**src/rtl/fetch_unit_pkg.sv**
```systemverilog
// Shared types and constants for the instruction fetch unit.
// Holds the fetch FSM state encoding, opcode field bounds and address width.
package fetch_unit_pkg;

    localparam int ADDR_W  = 16;
    localparam int INSTR_W = 16;
    localparam int OPC_MSB = 15;
    localparam int OPC_LSB = 12;

    typedef enum logic [1:0] {
        FETCH_HI = 2'd0,
        FETCH_LO = 2'd1,
        HOLD     = 2'd2
    } fetch_state_e;

endpackage

```
**src/rtl/fetch_unit_if.sv**
```systemverilog
// Fetch unit bus: byte-wide instruction memory read port plus the held-instruction
// handshake towards decode. master = fetch unit side, slave = memory/decode side.
interface fetch_unit_if;
    import fetch_unit_pkg::*;

    logic                     mem_req;
    logic [ADDR_W-1:0]        mem_addr;
    logic [7:0]               mem_rdata;
    logic                     mem_ready;
    logic [INSTR_W-1:0]       instr;
    logic [OPC_MSB-OPC_LSB:0] opcode;
    logic                     instr_valid;
    logic                     instr_ack;
    logic [ADDR_W-1:0]        pc_out;
    logic                     jump_en;
    logic [ADDR_W-1:0]        jump_target;

    modport master (
        output mem_req, mem_addr, instr, opcode, instr_valid, pc_out,
        input  mem_rdata, mem_ready, instr_ack, jump_en, jump_target
    );

    modport slave (
        input  mem_req, mem_addr, instr, opcode, instr_valid, pc_out,
        output mem_rdata, mem_ready, instr_ack, jump_en, jump_target
    );

endinterface

```
**src/rtl/fetch_unit.sv**
```systemverilog
// Two-byte instruction fetch: high byte at pc, low byte at pc+1, then hold until acked.
// Latency 2 cycles to instr_valid with memory always ready; stalls on mem_ready=0 and instr_ack=0.
module fetch_unit
    import fetch_unit_pkg::*;
#(
    parameter logic [ADDR_W-1:0] RESET_PC = 16'h0000
) (
    input logic          clk,
    input logic          rst,
    fetch_unit_if.master bus
);

    fetch_state_e       state_q, state_d;
    logic [ADDR_W-1:0]  pc_q, pc_d;
    logic [INSTR_W-1:0] instr_q, instr_d;
    logic               valid_q, valid_d;

    always_comb begin
        state_d = state_q;
        pc_d    = pc_q;
        instr_d = instr_q;
        valid_d = valid_q;
        case (state_q)
            FETCH_HI: begin
                if (bus.mem_ready) begin
                    instr_d[15:8] = bus.mem_rdata;
                    state_d       = FETCH_LO;
                end
            end
            FETCH_LO: begin
                if (bus.mem_ready) begin
                    instr_d[7:0] = bus.mem_rdata;
                    valid_d      = 1'b1;
                    state_d      = HOLD;
                end
            end
            HOLD: begin
                // Redirect or advance only once decode has taken the instruction.
                if (bus.instr_ack) begin
                    pc_d    = bus.jump_en ? bus.jump_target : pc_q + ADDR_W'(2);
                    valid_d = 1'b0;
                    state_d = FETCH_HI;
                end
            end
            default: begin
                valid_d = 1'b0;
                state_d = FETCH_HI;
            end
        endcase
    end

    always_ff @(posedge clk) begin
        if (rst) begin
            state_q <= FETCH_HI;
            pc_q    <= RESET_PC;
            instr_q <= '0;
            valid_q <= 1'b0;
        end else begin
            state_q <= state_d;
            pc_q    <= pc_d;
            instr_q <= instr_d;
            valid_q <= valid_d;
        end
    end

    // No read is issued while reset is asserted, even though the state reads FETCH_HI.
    assign bus.mem_req     = ~rst & (state_q != HOLD);
    assign bus.mem_addr    = (state_q == FETCH_LO) ? pc_q + ADDR_W'(1) : pc_q;
    assign bus.instr       = instr_q;
    assign bus.opcode      = instr_q[OPC_MSB:OPC_LSB];
    assign bus.instr_valid = valid_q;
    assign bus.pc_out      = pc_q;

endmodule

```
**src/flat_wrapper.sv**
```systemverilog
// flat-port wrapper written by rule: the top's interface ports become plain ports
module fetch_unit_flat import fetch_unit_pkg::*;
#(
    parameter logic [ADDR_W-1:0] RESET_PC = 16'h0000
)
  (clk, rst, bus_mem_req, bus_mem_addr, bus_instr, bus_opcode, bus_instr_valid, bus_pc_out, bus_mem_rdata, bus_mem_ready, bus_instr_ack, bus_jump_en, bus_jump_target);
  fetch_unit_if bus_i ();
  input logic clk;
  input logic rst;
  output wire logic [$bits(bus_i.mem_req)-1:0] bus_mem_req;
  output wire logic [$bits(bus_i.mem_addr)-1:0] bus_mem_addr;
  output wire logic [$bits(bus_i.instr)-1:0] bus_instr;
  output wire logic [$bits(bus_i.opcode)-1:0] bus_opcode;
  output wire logic [$bits(bus_i.instr_valid)-1:0] bus_instr_valid;
  output wire logic [$bits(bus_i.pc_out)-1:0] bus_pc_out;
  input wire logic [$bits(bus_i.mem_rdata)-1:0] bus_mem_rdata;
  input wire logic [$bits(bus_i.mem_ready)-1:0] bus_mem_ready;
  input wire logic [$bits(bus_i.instr_ack)-1:0] bus_instr_ack;
  input wire logic [$bits(bus_i.jump_en)-1:0] bus_jump_en;
  input wire logic [$bits(bus_i.jump_target)-1:0] bus_jump_target;
  assign bus_mem_req = bus_i.mem_req;
  assign bus_mem_addr = bus_i.mem_addr;
  assign bus_instr = bus_i.instr;
  assign bus_opcode = bus_i.opcode;
  assign bus_instr_valid = bus_i.instr_valid;
  assign bus_pc_out = bus_i.pc_out;
  assign bus_i.mem_rdata = bus_mem_rdata;
  assign bus_i.mem_ready = bus_mem_ready;
  assign bus_i.instr_ack = bus_instr_ack;
  assign bus_i.jump_en = bus_jump_en;
  assign bus_i.jump_target = bus_jump_target;
  fetch_unit #(.RESET_PC(RESET_PC)) u_core (.clk(clk), .rst(rst), .bus(bus_i));
endmodule
```
**config.mk**
```make
export PLATFORM = ihp-sg13g2
export DESIGN_NAME = fetch_unit_flat
export DESIGN_NICKNAME = d
export VERILOG_FILES = /design/src/rtl/fetch_unit_pkg.sv /design/src/rtl/fetch_unit_if.sv /design/src/rtl/fetch_unit.sv /design/src/flat_wrapper.sv
export SDC_FILE = /design/constraint.sdc
export NUM_CORES = 1
export LEC_CHECK = 0
export BUFFER_PORTS_ARGS = -buffer_cell sg13g2_buf_4
export CORE_MARGIN = 20
export CORE_UTILIZATION = 25
export DETAILED_ROUTE_END_ITERATION = 10
export PLACE_DENSITY = 0.41
export SYNTH_ARGS = -nofsm -noshare
export SYNTH_HDL_FRONTEND = slang
export SYNTH_SLANG_ARGS = --single-unit
```
**constraint.sdc**
```tcl
create_clock -name clk -period 1.1 [get_ports clk]
set_input_delay 0.055 -clock clk [delete_from_list [all_inputs] [get_ports clk]]
set_output_delay 0.055 -clock clk [all_outputs]
set_load 0.1 [all_outputs]
```
==> out/results.txt <==
Post-synth top area share -> 41.2%
Sequential area share after synthesis -> 41.2%
Power, Total -> 0.00311 W
DR iter-0 viols -> 67
Fin nets -> 496
Worst hold slack -> 73.0 ps
Register area -> 1740 um^2
# rows -> 33
Rel. slew slack -> 92.4%
Peak Freq -> 0.763 GHz
Clock buffer depth -> 2
Grt ovf -> 0
Setup-failing EPs final -> 15
Layout fillers -> 1047
Max-fanout violation count -> 0
Area leader, netlist -> dfrbpq_1
CTS tree -> done
Die W -> 169 um
Minimum clock period after layout -> 1310 ps
Mapped Cells -> 280
Worst vdd ir -> 5460 uV
Initial antenna violation count -> 0
Non-filler instance count after layout -> 472
Worst slew pin tran -> 190 ps
Status -> finished with violations
Final TNS setup -> -2190 ps
Die footprint -> 28600 um^2
CTS H-tree lvls -> 3
Multi-input gate area -> 2190 um^2
TritonCTS buffer count -> 9
RSZ-0062 raised after global routing -> true
RePlAce Congestion -> 0.494
Root buf cell -> buf_4
Tap cells -> 0
Total Routing Usage GR -> 5.67%
Top-Level Pins -> 83
Worst Setup Path Type -> reg2out
Largest net degree at the start of global routing -> 9
Dpl hpwl -> 9180 um
Final Util -> 41.8%
Slew Viols, Final -> 0
Max_cap viols -> 0
Vias in the first global route -> 2747
Top FF cell, synth -> dfrbpq_1
P&R area growth vs syn -> 61.4%
P per Cell Area -> 463 nW/um^2
Routed Antenna Nets -> 0
Final wirelength -> 11500 um
Fin crit share -> 119%
Top cells by area, synth -> dfrbpq_1 41%, nand2_1 7.9%, a21oi_1 7.2%
CP max FO -> 3
Die height -> 169 um
Netlist Area Pre-Place -> 4160 um^2
Final hold vios -> 0
Most numerous cell in the Yosys netlist -> nand2_1
Clock sinks -> 35
First drt pass iteration count -> 4
Top cells by count, synth -> 45 x nand2_1, 35 x dfrbpq_1, 33 x a21oi_1
CP Capture Type -> primary output
Placed cells -> 431
CP required -> 1040 ps
Synth unique cells -> 34
Setup WS post-layout -> -210 ps
First-pass GRT wire length -> 18000 um
Clock Latency Late Sink -> 230 ps
Fin Clk Skew -> 5.73 ps
Critical path startpoint category -> register
IO Port Bufs -> 82
Yosys warning total -> 1
Failing checks -> negative setup slack
Vias -> 2394
Ant. Diodes -> 0
Crit path DAT -> 1260 ps
Leak Pwr -> 626 nW
Residual DRC -> 0
Clock Pin Slew Worst Setup and Hold Paths -> 40 ps
Fraction of layout cells with a size suffix above 1 -> 34.5%
Core Area -> 16000 um^2
Yosys reg bits -> 35
Via density -> 5.07
Initial core utilization -> 25.9%
Syn Area/Cell -> 14.9 um^2
WL/cell -> 24.3 um
HP Class -> in2reg
-- report_power, final --
part	total [W]	switching [W]	internal [W]
clock network	0.000678	0.000343	0.000334
logic	0.000625	0.000399	0.000226
registers	0.00180	0.0000204	0.00178
total	0.00311	0.000762	0.00234
-- metal layers --
layer   vias up  global-route usage (%)  wire, um
Metal1     1334                       -         -
Metal2     1058                    14.3      6460
Metal4        0                       0        13
Metal3        2                    8.98      5000
Metal5        -                       0         0
-- critical path, cell delays in order, from the launching register on --
cell	delay, ps
dfrbpq_2	210
nand3_1	80
buf_2	110
nor4_2	190
nand3_1	130
xnor2_1	160
buf_8	150
-- sequential cells by signal, indices dropped and copies added (netlist names) --
name,flops
u_core.bus.instr,16
u_core.bus.instr_valid,1
u_core.bus.pc_out,16
u_core.state_q,2
-- cell usage in the layout (no fill, tap or decap), types with 6 or more instances in the layout --
cell           count
buf_4             82
nand2_1           44
buf_1             44
tiehi             35
a21oi_1           32
buf_8             24
dfrbpq_1          22
o21ai_1           17
buf_2             16
inv_1             14
dfrbpq_2          13
and2_1            10
xnor2_1           10
nor2_1             9
dlygate4sd3_1      9
nand3_1            7
nor3_2             7
xor2_1             7
nand4_1            6
nor3_1             6
a22oi_1            6
-- path summary, 6_finish.rpt --
check / from / to / slack [ps] / cells past startpoint
worst max register to register: u_core.state_q[0] / u_core.bus.pc_out[2] / 20 / 8
worst min-delay path: bus_jump_target[12] / u_core.bus.pc_out[12] / 70 / 3
worst max-delay path: u_core.bus.pc_out[9] / bus_mem_addr[14] / -210 / 6
worst min register to register: u_core.bus.instr[10] / u_core.bus.instr[10] / 300 / 2
-- cell families (layout without fill, tap and decap cells) --
| logic type | Yosys count | in the layout | share of synthesized area (%) |
|---|---|---|---|
| and+or+nand+nor | 129 | 129 | 28.8 |
| AOI/OAI and AO/OA | 61 | 61 | 14.0 |
| DFF | 35 | 35 | 41.2 |
| buffers and inverters | 33 | 191 | 8.07 |
| xor gates and xnor gates | 17 | 17 | 5.93 |
| muxes | 4 | 4 | 1.75 |
| other | 1 | 35 | 0.175 |
-- cell type report --
cell class	count	share of cell area, %
clock buffer	11	2.16
clock inverter	5	0.405
inverter	9	0.730
multi-input combinational	211	32.6
sequential	35	25.9
tie	35	3.78
timing repair buffer	166	34.5
-- repair_timing --
action | CTS | global route
endpoints found under the setup margin | 25 | 32
hold endpoints to repair | 15 | 1
hold buffers | 8 | 1
resized for setup | 42 | 28
setup buffers | 15 | 11
pin swaps | 13 | 23
-- stage by stage --
stage	area, um^2	setup WS [ps]
6_report	6710	-210
3_5_place_dp	5840	-17.5
3_3_place_gp	5840	-3.36
2_1_floorplan	4480	-588
4_1_cts	6580	-202
5_1_grt	6710	-353
Power figures use the tool's default switching activity.
